==> src/rtl/max_search_engine.sv <==
// Scans count signed words from base_addr, tracks max/index, optionally writes them to MAX_ADDR/IDX_ADDR (MAX_SEARCH_WRITEBACK_EN).
// Latency start->done: count+3 with writeback, count+1 without, 1 for count=0; no backpressure, memory is combinational.
module max_search_engine #(
    parameter logic [31:0] MAX_ADDR = 32'd2000,
    parameter logic [31:0] IDX_ADDR = 32'd2004,
    parameter logic [31:0] STRIDE   = 32'd1
) (
    input  logic        clk,
    input  logic        rst,
    input  logic        start,
    input  logic [31:0] base_addr,
    input  logic [15:0] count,
    output logic [31:0] Address,
    output logic [31:0] Write_data,
    output logic        Mem_read,
    output logic        Mem_write,
    input  logic [31:0] Mem_read_value,
    output logic        busy,
    output logic        done,
    output logic [31:0] max_value,
    output logic [15:0] max_index
);

    typedef enum logic [2:0] {
        S_IDLE,
        S_READ,
        S_WR_MAX,
        S_WR_IDX,
        S_DONE
    } state_t;

    state_t      r_state;
    state_t      w_next;
    logic [31:0] r_base;
    logic [15:0] r_count;
    logic [15:0] r_i;
    logic [31:0] r_max_value;
    logic [15:0] r_max_index;

    logic [31:0] w_rd_addr;
    logic        w_last;
    logic        w_greater;

    assign w_rd_addr = r_base + ({16'b0, r_i} * STRIDE);
    assign w_last    = (r_i == (r_count - 16'd1));
    assign w_greater = $signed(Mem_read_value) > $signed(r_max_value);

    assign max_value = r_max_value;
    assign max_index = r_max_index;

`ifndef MAX_SEARCH_WRITEBACK_EN
    logic w_unused_wb;
    assign w_unused_wb = ^{MAX_ADDR, IDX_ADDR};
`endif

    always_ff @(posedge clk or posedge rst) begin
        if (rst) begin
            r_state <= S_IDLE;
        end else begin
            r_state <= w_next;
        end
    end

    always_comb begin
        w_next     = r_state;
        Address    = 32'd0;
        Write_data = 32'd0;
        Mem_read   = 1'b0;
        Mem_write  = 1'b0;
        busy       = 1'b0;
        done       = 1'b0;
        case (r_state)
            S_IDLE: begin
                if (start) begin
                    w_next = (count == 16'd0) ? S_DONE : S_READ;
                end
            end
            S_READ: begin
                busy     = 1'b1;
                Address  = w_rd_addr;
                Mem_read = 1'b1;
                if (w_last) begin
`ifdef MAX_SEARCH_WRITEBACK_EN
                    w_next = S_WR_MAX;
`else
                    w_next = S_DONE;
`endif
                end
            end
`ifdef MAX_SEARCH_WRITEBACK_EN
            S_WR_MAX: begin
                busy       = 1'b1;
                Address    = MAX_ADDR;
                Write_data = r_max_value;
                Mem_write  = 1'b1;
                w_next     = S_WR_IDX;
            end
            S_WR_IDX: begin
                busy       = 1'b1;
                Address    = IDX_ADDR;
                Write_data = {16'b0, r_max_index};
                Mem_write  = 1'b1;
                w_next     = S_DONE;
            end
`endif
            S_DONE: begin
                done   = 1'b1;
                w_next = S_IDLE;
            end
            default: begin
                w_next = S_IDLE;
            end
        endcase
    end

    // Element 0 seeds the running max unconditionally; strict > keeps the earliest tie.
    always_ff @(posedge clk or posedge rst) begin
        if (rst) begin
            r_base      <= 32'd0;
            r_count     <= 16'd0;
            r_i         <= 16'd0;
            r_max_value <= 32'd0;
            r_max_index <= 16'd0;
        end else begin
            case (r_state)
                S_IDLE: begin
                    if (start) begin
                        if (count == 16'd0) begin
                            r_max_value <= 32'd0;
                            r_max_index <= 16'd0;
                        end else begin
                            r_base  <= base_addr;
                            r_count <= count;
                            r_i     <= 16'd0;
                        end
                    end
                end
                S_READ: begin
                    if ((r_i == 16'd0) || w_greater) begin
                        r_max_value <= Mem_read_value;
                        r_max_index <= r_i;
                    end
                    r_i <= r_i + 16'd1;
                end
                default: begin
                end
            endcase
        end
    end

endmodule

==> config.mk <==
export PLATFORM = ihp-sg13g2
export DESIGN_NAME = max_search_engine
export DESIGN_NICKNAME = d
export VERILOG_FILES = /design/src/rtl/max_search_engine.sv
export SDC_FILE = /design/constraint.sdc
export NUM_CORES = 1
export LEC_CHECK = 0
export BUFFER_PORTS_ARGS = -buffer_cell sg13g2_buf_2
export CORE_MARGIN = 20
export CORE_UTILIZATION = 40
export DETAILED_ROUTE_END_ITERATION = 10
export GPL_TIMING_DRIVEN = 0
export PLACE_DENSITY_LB_ADDON = 0.05
export SKIP_CTS_REPAIR_TIMING = 1
export SLEW_MARGIN = 0
export SYNTH_ARGS = -nofsm -noshare
export SYNTH_HDL_FRONTEND = slang
export SYNTH_SLANG_ARGS = --single-unit
==> constraint.sdc <==
create_clock -name clk -period 2.75 [get_ports clk]
set_input_delay 0.1375 -clock clk [delete_from_list [all_inputs] [get_ports clk]]
set_output_delay 0.1375 -clock clk [all_outputs]
set_load 0.005 [all_outputs]
==> impl_metrics.ini, run 1 <==
[floorplanning]
io_pins = 199
die_area_um2 = 50220
tapCellCount = 0
die-width_um = 224.1
die_h_um = 224.1
fp.coreArea_um2 = 32660
num_rows = 47
start_util = 0.4151

[drt]
ant_nets = 0
drtPass1Iterations = 4
wire_per_inst_um = 27.64
vias_per_cell = 5.737
drt-initial-drc-count = 331
post-route-drc-count = 0
wl_um = 36520
detailroute.via_count = 7579

[critical_path]
criticalPathCategory = reg -> out
critPathSlowestCell = o21ai_1
crit_arrival_ps = 2400
crit_top_cell = o21ai_1
cp_max_fo = 8
cp-end-kind = output port
path_cells = buf_8 -> buf_2 -> a22oi_1 -> a221oi_1 -> buf_4 -> o21ai_1 -> a21oi_2 -> o21ai_1 -> a21oi_2 -> o21ai_1 -> buf_4 -> buf_8 -> buf_2 -> nor2_1 -> o21ai_1 -> buf_2
cp.required_ps = 2610
critical-path-max-stage-delay_ps = 190
startpoint_type = flop

[status]
status = finished with violations
violations = fanout limit

[timing]
fmax_mhz = 394.1
timing.final.ws_setup_ps = 212.4
drv_fanout = 1
setup_viol = 0
fin_crit_sh = 0.9228
grt_setup_unrepaired = false
hold_viol_final = 0
min_period_ps = 2538
worst_pin_slew_ps = 344.2
finalMaxSlewViolations = 0
slew_headroom = 0.8627
finClkSkew_ps = 7.499

[place]
port-buffer-count = 165
gp_congestion = 0.5667
hpwl_um = 28070
place_inst = 1173
pre_cts_ws_ps = 429.1

[cts]
h-tree-depth = 5
cts_sinks = 114
cts.reportedPaths.clkPinSlew_ps = 30
cts_tree = built
root_buffer = buf_8
cts_made_buffers = 49
cts_max_path_buffers = 3
insertion_delay_ps = 370

[grt]
grt_pass1_wl_um = 53720
grt_use_total = 0.09341
grt_pass1_vias = 7478
antenna_found_initial = 0
grt_max_degree = 17
gr-total-overflow = 0

[job]
drv_cap = 0

[yosys]
synthCells = 919
yosysMostFrequentCell = dfrbpq_1
synth_top_flop_cell = dfrbpq_1
synth.distinct_cells = 35
synth_area_leaders = dfrbpq_1 (41%), mux2_1 (6.6%), o21ai_1 (6.2%)
seq_area_frac_synth = 0.4119
syn_area_per_cell_um2 = 14.75
synthTopCellsByCount = dfrbpq_1 (114), o21ai_1 (92), buf_1 (74)
syn_area_um2 = 13560
ys_ff_latch = 114
netlist.area_leader.share = 0.4119
synth.largest_area_cell = dfrbpq_1
yosysWarnings = 1

[final_layout]
antenna_cells = 0
fin_cells = 1321
nets = 1392
syn_to_final_growth_pct = 37.46
drive_gt1_frac = 0.1893
nFillCells = 1844
multi_input_area_um2 = 6735
seq_area_um2 = 5585

[pwr]
ir_drop_mv = 13.53
p_leak_nw = 1005
cellPowerDensity_nw_per_um2 = 478.2

[worst_hold_path]
hold_class = in -> reg
-- state kept, by name, summed over array words and instances (netlist names) --
signal	count
r_i	16
r_base	32
r_count	16
r_state	2
max_index	16
max_value	32
-- worst paths after layout --
kind                                    start             to  slack, ps  cells after the start
max in group asynchronous                 rst  max_index[13]       1790                      6
min in group asynchronous                 rst     r_base[17]        340                      4
worst max register to register  max_value[30]  max_value[23]        600                     12
worst max-delay path                   r_i[2]    Address[27]        210                     16
worst min register to register   max_index[8]   max_index[8]        310                      1
worst min-delay path                    start     r_state[0]         70                      4
-- cell usage in the layout (no fill, tap or decap), drive strengths merged, types with 10 or more instances in the layout --
master / instances
nor3: 36
xnor2: 42
or2: 10
and2: 17
nor2: 70
nand2: 62
o21ai: 92
or3: 10
inv: 87
nor2b: 25
tielo: 33
buf: 372
a21o: 21
dfrbpq: 114
xor2: 26
a21oi: 37
nand4: 14
mux2: 49
nand3: 49
nand2b: 17
dlygate4sd3: 80
nor4: 18
-- per-stage QoR --
stage	hold slack [ps]	power [W]	utilization	setup TNS (ps)	area (um^2)
final	74.64	0.008912	0.5706	0	18640
after global routing	79.16	0.009414	0.5706	0	18640
after CTS	-89.92	0.008860	0.5291	0	17280
after detailed placement	300.7	0.006387	0.4807	0	15700
after global placement	298.8	0.006280	0.4680	-66240	15290
after floorplan	233.1	0.005274	-	0	13790
-- worst max-delay path, delay by kind of cell (launching register included) --
| kind | cells | cell delay [ps] |
|---|---|---|
| AO/OA/AOI/OAI | 8 | 1050 |
| buffers and inverters | 7 | 750 |
| flip-flops | 1 | 180 |
| AND/OR/NAND/NOR | 1 | 60 |
-- where the power goes --
part	switching [W]	internal (W)	total, W
Combinational	0.00157	0.00142	0.00299
Sequential	0.000353	0.00311	0.00347
Clock	0.000717	0.00174	0.00245
-- cells by family after synthesis --
kind of cell	count (synthesis)	share of synthesized area
XOR/XNOR	68	0.07281
other	1	0.0005353
multiplexers	49	0.06558
buffers and inverters	169	0.09114
flip-flops	114	0.4119
AO/OA/AOI/OAI	167	0.1228
AND/OR/NAND/NOR	351	0.2351
-- routing by layer --
metal   track usage  wire length (um)  part of all wire  vias up
Metal1            -                 -                 -     3941
Metal2       0.2323             19860              0.54     3533
Metal3       0.1485             15970              0.44      105
Metal4     0.001911               692             0.019        0
Metal5            0                 0                 0        -
-- area by class of cell --
cell class | count | area share
multi-input cells | 635 | 0.3614
plain buffers | 96 | 0.04498
flip-flops and latches | 114 | 0.2997
clock inverters | 14 | 0.004089
tie cells | 33 | 0.01285
inverters | 73 | 0.02132
clock buffers | 49 | 0.08071
repair buffers | 307 | 0.1750
(Power assumes the default switching activity.)
==> run 2, diff against run 1 <==
--- a/config.mk
+++ b/config.mk
@@ -6,11 +6,12 @@
 export NUM_CORES = 1
 export LEC_CHECK = 0
 export BUFFER_PORTS_ARGS = -buffer_cell sg13g2_buf_2
+export CAP_MARGIN = 20
 export CORE_MARGIN = 20
 export CORE_UTILIZATION = 40
 export DETAILED_ROUTE_END_ITERATION = 10
 export GPL_TIMING_DRIVEN = 0
-export PLACE_DENSITY_LB_ADDON = 0.05
+export PLACE_DENSITY = 0.67
 export SKIP_CTS_REPAIR_TIMING = 1
 export SLEW_MARGIN = 0
 export SYNTH_ARGS = -nofsm -noshare
==> impl_metrics.ini, run 2 (same netlist as run 1, synthesis figures left out) <==
[status]
status = finished with violations
violations = fanout limit

[critical_path]
cp.required_ps = 2610
path_cells = buf_8 -> buf_2 -> nor2_2 -> a221oi_1 -> buf_4 -> o21ai_1 -> a21oi_2 -> nor3_2 -> a21oi_2 -> o21ai_1 -> buf_4 -> buf_8 -> buf_4 -> nor2_1 -> o21ai_1 -> buf_2
r2r-end = max_value[7]
ff2ff_setup_slack_ps = 680
r2r.worst_path.cells = 12
cp-end-kind = output port
rr_startpoint = max_value[30]
criticalPathCategory = reg -> out
startpoint_type = flop
crit_arrival_ps = 2380
critPathSlowestCell = o21ai_1
cp_max_fo = 8
critical-path-max-stage-delay_ps = 190

[floorplanning]
die_area_um2 = 50220
tapCellCount = 0
die_h_um = 224.1
num_rows = 47
die-width_um = 224.1
start_util = 0.4151
io_pins = 199
fp.coreArea_um2 = 32660

[grt]
antenna_found_initial = 0
top_usage_layer = Metal2
grt_max_degree = 17
grt_pass1_vias = 7457
grt_pass1_wl_um = 52470
gr-total-overflow = 0
grt_util_metal2 = 0.2209
use_metal3 = 0.1481
grt_use_total = 0.09099
grt_use_metal4 = 0.002779

[drt]
drtPass1Iterations = 5
wl_um = 35290
vias_per_cell = 5.697
drt-initial-drc-count = 315
ant_nets = 0
post-route-drc-count = 0
detailroute.via_count = 7526
wire_per_inst_um = 26.72

[final_layout]
nets = 1392
seq_area_um2 = 5585
fin_util = 0.5711
multi_input_area_um2 = 6735
nFillCells = 1795
most-common-layout-cells = buf_2 (176), buf_1 (132), dfrbpq_1 (114)
drive_gt1_frac = 0.1893
syn_to_final_growth_pct = 37.58
fin_cells = 1321
final_common_cell = buf_2
antenna_cells = 0

[timing]
slew_headroom = 0.8568
finClkSkew_ps = 5.747
hold_viol_final = 0
drv_fanout = 1
timing.final.ws_setup_ps = 234.2
finalMaxSlewViolations = 0
min_period_ps = 2516
setup_viol = 0
fin_crit_sh = 0.9148
fmax_mhz = 397.5
fin_tns_setup_ps = 0
worst_pin_slew_ps = 359.0
grt_setup_unrepaired = false

[place]
pre_cts_ws_ps = 361.3
port-buffer-count = 165
hpwl_um = 27360
gp_congestion = 0.5749
place_inst = 1172

[cts]
root_buffer = buf_8
cts_tree = built
insertion_delay_ps = 370
cts_made_buffers = 49
h-tree-depth = 5
cts_sinks = 114
cts_max_path_buffers = 3
cts.reportedPaths.clkPinSlew_ps = 20

[worst_hold_path]
min_from = start
holdPathEnd = r_state[0]
holdPathStages = 4
hold_class = in -> reg

[pwr]
p_leak_nw = 1011
cellPowerDensity_nw_per_um2 = 475.8
ir_drop_mv = 7.133
finalPower_w = 0.008875

[job]
drv_cap = 0
-- run 2: cell types whose count changed in the layout (fill, tap and decap cells not counted) --
cell   delta
buf_4     +3
buf_2     -3
-- run 2: per-stage QoR --
stage / cell area [um^2] / hold slack, ps
floorplan: 13790 / 233.1
global placement: 15290 / 298.4
detailed placement: 15690 / 300.8
CTS: 17270 / -91.33
global route: 18650 / 93.97
finish: 18650 / 78.67
-- run 2: area by class of cell --
type / count / area share
Clock buffer: 49 / 0.08064
Clock inverter: 14 / 0.004086
Multi-Input combinational cell: 635 / 0.3611
Sequential cell: 114 / 0.2994
Inverter: 73 / 0.02130
Timing Repair Buffer: 307 / 0.1757
Buffer: 96 / 0.04494
Tie cell: 33 / 0.01284
-- run 2: worst max-delay path by stage --
stage                     cells past startpoint  slack (ps)            to   start
after floorplan                               1         450  max_index[0]     rst
after global placement                        2        -520    r_base[23]     rst
after detailed placement                     16         360   Address[30]  r_i[2]
after CTS                                    16         -60   Address[30]  r_i[2]
after global routing                         16          10   Address[30]  r_i[2]
final                                        16         230   Address[30]  r_i[1]
-- run 2: worst max-delay path, delay by kind of cell (launching register included) --
| family | cells | cell delay [ps] |
|---|---|---|
| AND/OR/NAND/NOR | 3 | 270 |
| flip-flops | 1 | 180 |
| AO/OA/AOI/OAI | 6 | 820 |
| buffers and inverters | 7 | 760 |
-- run 2: where the power goes --
part	switching [W]	internal [W]
Clock	0.000710	0.00174
Sequential	0.000350	0.00311
Combinational	0.00154	0.00143
-- run 2: per-layer routing --
metal | up-vias | wire [um]
Metal1 | 3931 | -
Metal2 | 3422 | 18570
Metal3 | 171 | 15580
Metal4 | 2 | 1140
Metal5 | - | 4
==> run 3, diff against run 2 <==
--- a/config.mk
+++ b/config.mk
@@ -7,7 +7,7 @@
 export LEC_CHECK = 0
 export BUFFER_PORTS_ARGS = -buffer_cell sg13g2_buf_2
 export CAP_MARGIN = 20
-export CORE_MARGIN = 20
+export CORE_MARGIN = 24
 export CORE_UTILIZATION = 40
 export DETAILED_ROUTE_END_ITERATION = 10
 export GPL_TIMING_DRIVEN = 0
==> impl_metrics.ini, run 3 (same netlist as run 1, synthesis figures left out) <==
[critical_path]
rr_startpoint = max_value[30]
critical-path-top-delay-family = buffers and inverters
startpoint_type = flop
path_cells = buf_8 -> buf_8 -> a22oi_1 -> a221oi_1 -> buf_4 -> o21ai_1 -> buf_1 -> a21oi_2 -> nor3_2 -> a21oi_2 -> buf_1 -> buf_1 -> buf_1 -> buf_1 -> buf_1 -> buf_1 -> nor2_2 -> nand2_1 -> a21oi_1 -> buf_2
critPathBufInv = 11
cp_max_fo = 8
crit_arrival_ps = 2430
cp.required_ps = 2610
r2r-end = max_index[9]
critPathSlowestCell = dfrbpq_1
cp-end-kind = output port
r2r.worst_path.cells = 12
criticalPathCategory = reg -> out
ff2ff_setup_slack_ps = 620
crit_top_cell = buf_1
critical-path-max-stage-delay_ps = 180

[timing]
setup_viol = 0
hold_viol_final = 0
drv_fanout = 1
fin_crit_sh = 0.9340
finClkSkew_ps = 4.660
slew_headroom = 0.8483
timing.final.ws_setup_ps = 181.6
grt_setup_unrepaired = false
finalMaxSlewViolations = 0
min_period_ps = 2568
fin_tns_setup_ps = 0
worst_pin_slew_ps = 380.3
fmax_mhz = 389.3

[drt]
dr.max_layer_used = Metal4
drtPass1Iterations = 5
post-route-drc-count = 0
drt-initial-drc-count = 331
wirelength_metal2_um = 20110
wire_per_inst_um = 27.90
detailroute.via_count = 7584
ant_nets = 0
wl_metal3_um = 15920
vias_per_cell = 5.711
wl_metal4_um = 1017
wl_um = 37060

[place]
placed_area_um2 = 15700
port-buffer-count = 165
gp_congestion = 0.5600
pre_cts_ws_ps = 299.1
hpwl_um = 28520
place_inst = 1173

[worst_hold_path]
min_from = start
holdPathEnd = r_state[0]
holdPathStages = 4
hold_class = in -> reg

[grt]
gr-total-overflow = 0
grt_use_total = 0.08730
grt_pass1_wl_um = 53370
grt_max_degree = 17
grt_pass1_vias = 7434
antenna_found_initial = 0

[final_layout]
syn_to_final_growth_pct = 38.09
seq_area_um2 = 5585
final_common_cell = buf_2
nets = 1399
drive_gt1_frac = 0.1890
nFillCells = 1824
most-common-layout-cells = buf_2 (175), buf_1 (139), dfrbpq_1 (114)
stdcell_area_um2 = 18720
fin_cells = 1328
antenna_cells = 0
multi_input_area_um2 = 6739

[cts]
cts.reportedPaths.clkPinSlew_ps = 30
cts_made_buffers = 49
cts_tree = built
insertion_delay_ps = 370
h-tree-depth = 5
cts_sinks = 114
cts_max_path_buffers = 3
root_buffer = buf_8

[pwr]
ir_drop_mv = 9.348
p_leak_nw = 1054
cellPowerDensity_nw_per_um2 = 477.3

[floorplanning]
tapCellCount = 0
die-width_um = 232.1
io_pins = 199
num_rows = 48
fp.coreArea_um2 = 33360
die_area_um2 = 53870
die_h_um = 232.1
start_util = 0.4064

[status]
violations = fanout limit
status = finished with violations

[job]
drv_cap = 0
-- run 3: cell count changes in the layout (fill, tap and decap cells not counted), sizes merged --
cell,delta
buf,+7
-- run 3: metal layers --
layer / global-route usage / up-vias
Metal5: 0 / -
Metal3: 0.1362 / 166
Metal1: - / 3952
Metal4: 0.0005629 / 0
Metal2: 0.2215 / 3466
-- run 3: final cells by class --
cell class	count	share of cell area
sequential	114	0.2983
multi-input combinational	635	0.3600
tie	33	0.01279
clock buffer	49	0.08035
timing repair buffer	314	0.1785
buffer	96	0.04478
clock inverter	14	0.004071
inverter	73	0.02123
-- run 3: per-stage QoR --
stage               hold slack [ps]  utilization  total power [W]
floorplan                     233.1            -         0.005274
global placement              298.3       0.4583         0.006230
detailed placement            300.8       0.4707         0.006392
CTS                          -94.00       0.5181         0.008863
global route                  76.04       0.5612         0.009440
finish                        79.75       0.5612         0.008936
-- run 3: how the worst max path moves through the flow --
stage	slack, ps	start	cells after the start	endpoint
global route	2	r_i[2]	17	Address[28]
finish	180	r_i[2]	20	Address[16]
detailed placement	300	r_i[2]	16	Address[30]
CTS	-120	r_i[2]	16	Address[30]
global placement	-540	rst	2	r_base[26]
floorplan	450	rst	1	max_index[0]
-- run 3: tightest hold or removal path, stage by stage --
cell,delay (ps)
buf_2,60
nand2_1,60
or3_1,100
nand2_1,50
-- run 3: where the power goes --
| group | total [W] | internal [W] | switching [W] |
|---|---|---|---|
| combinational | 0.00302 | 0.00143 | 0.00158 |
| sequential | 0.00347 | 0.00311 | 0.000355 |
| clock | 0.00245 | 0.00174 | 0.000710 |
| total | 0.00894 | 0.00629 | 0.00265 |
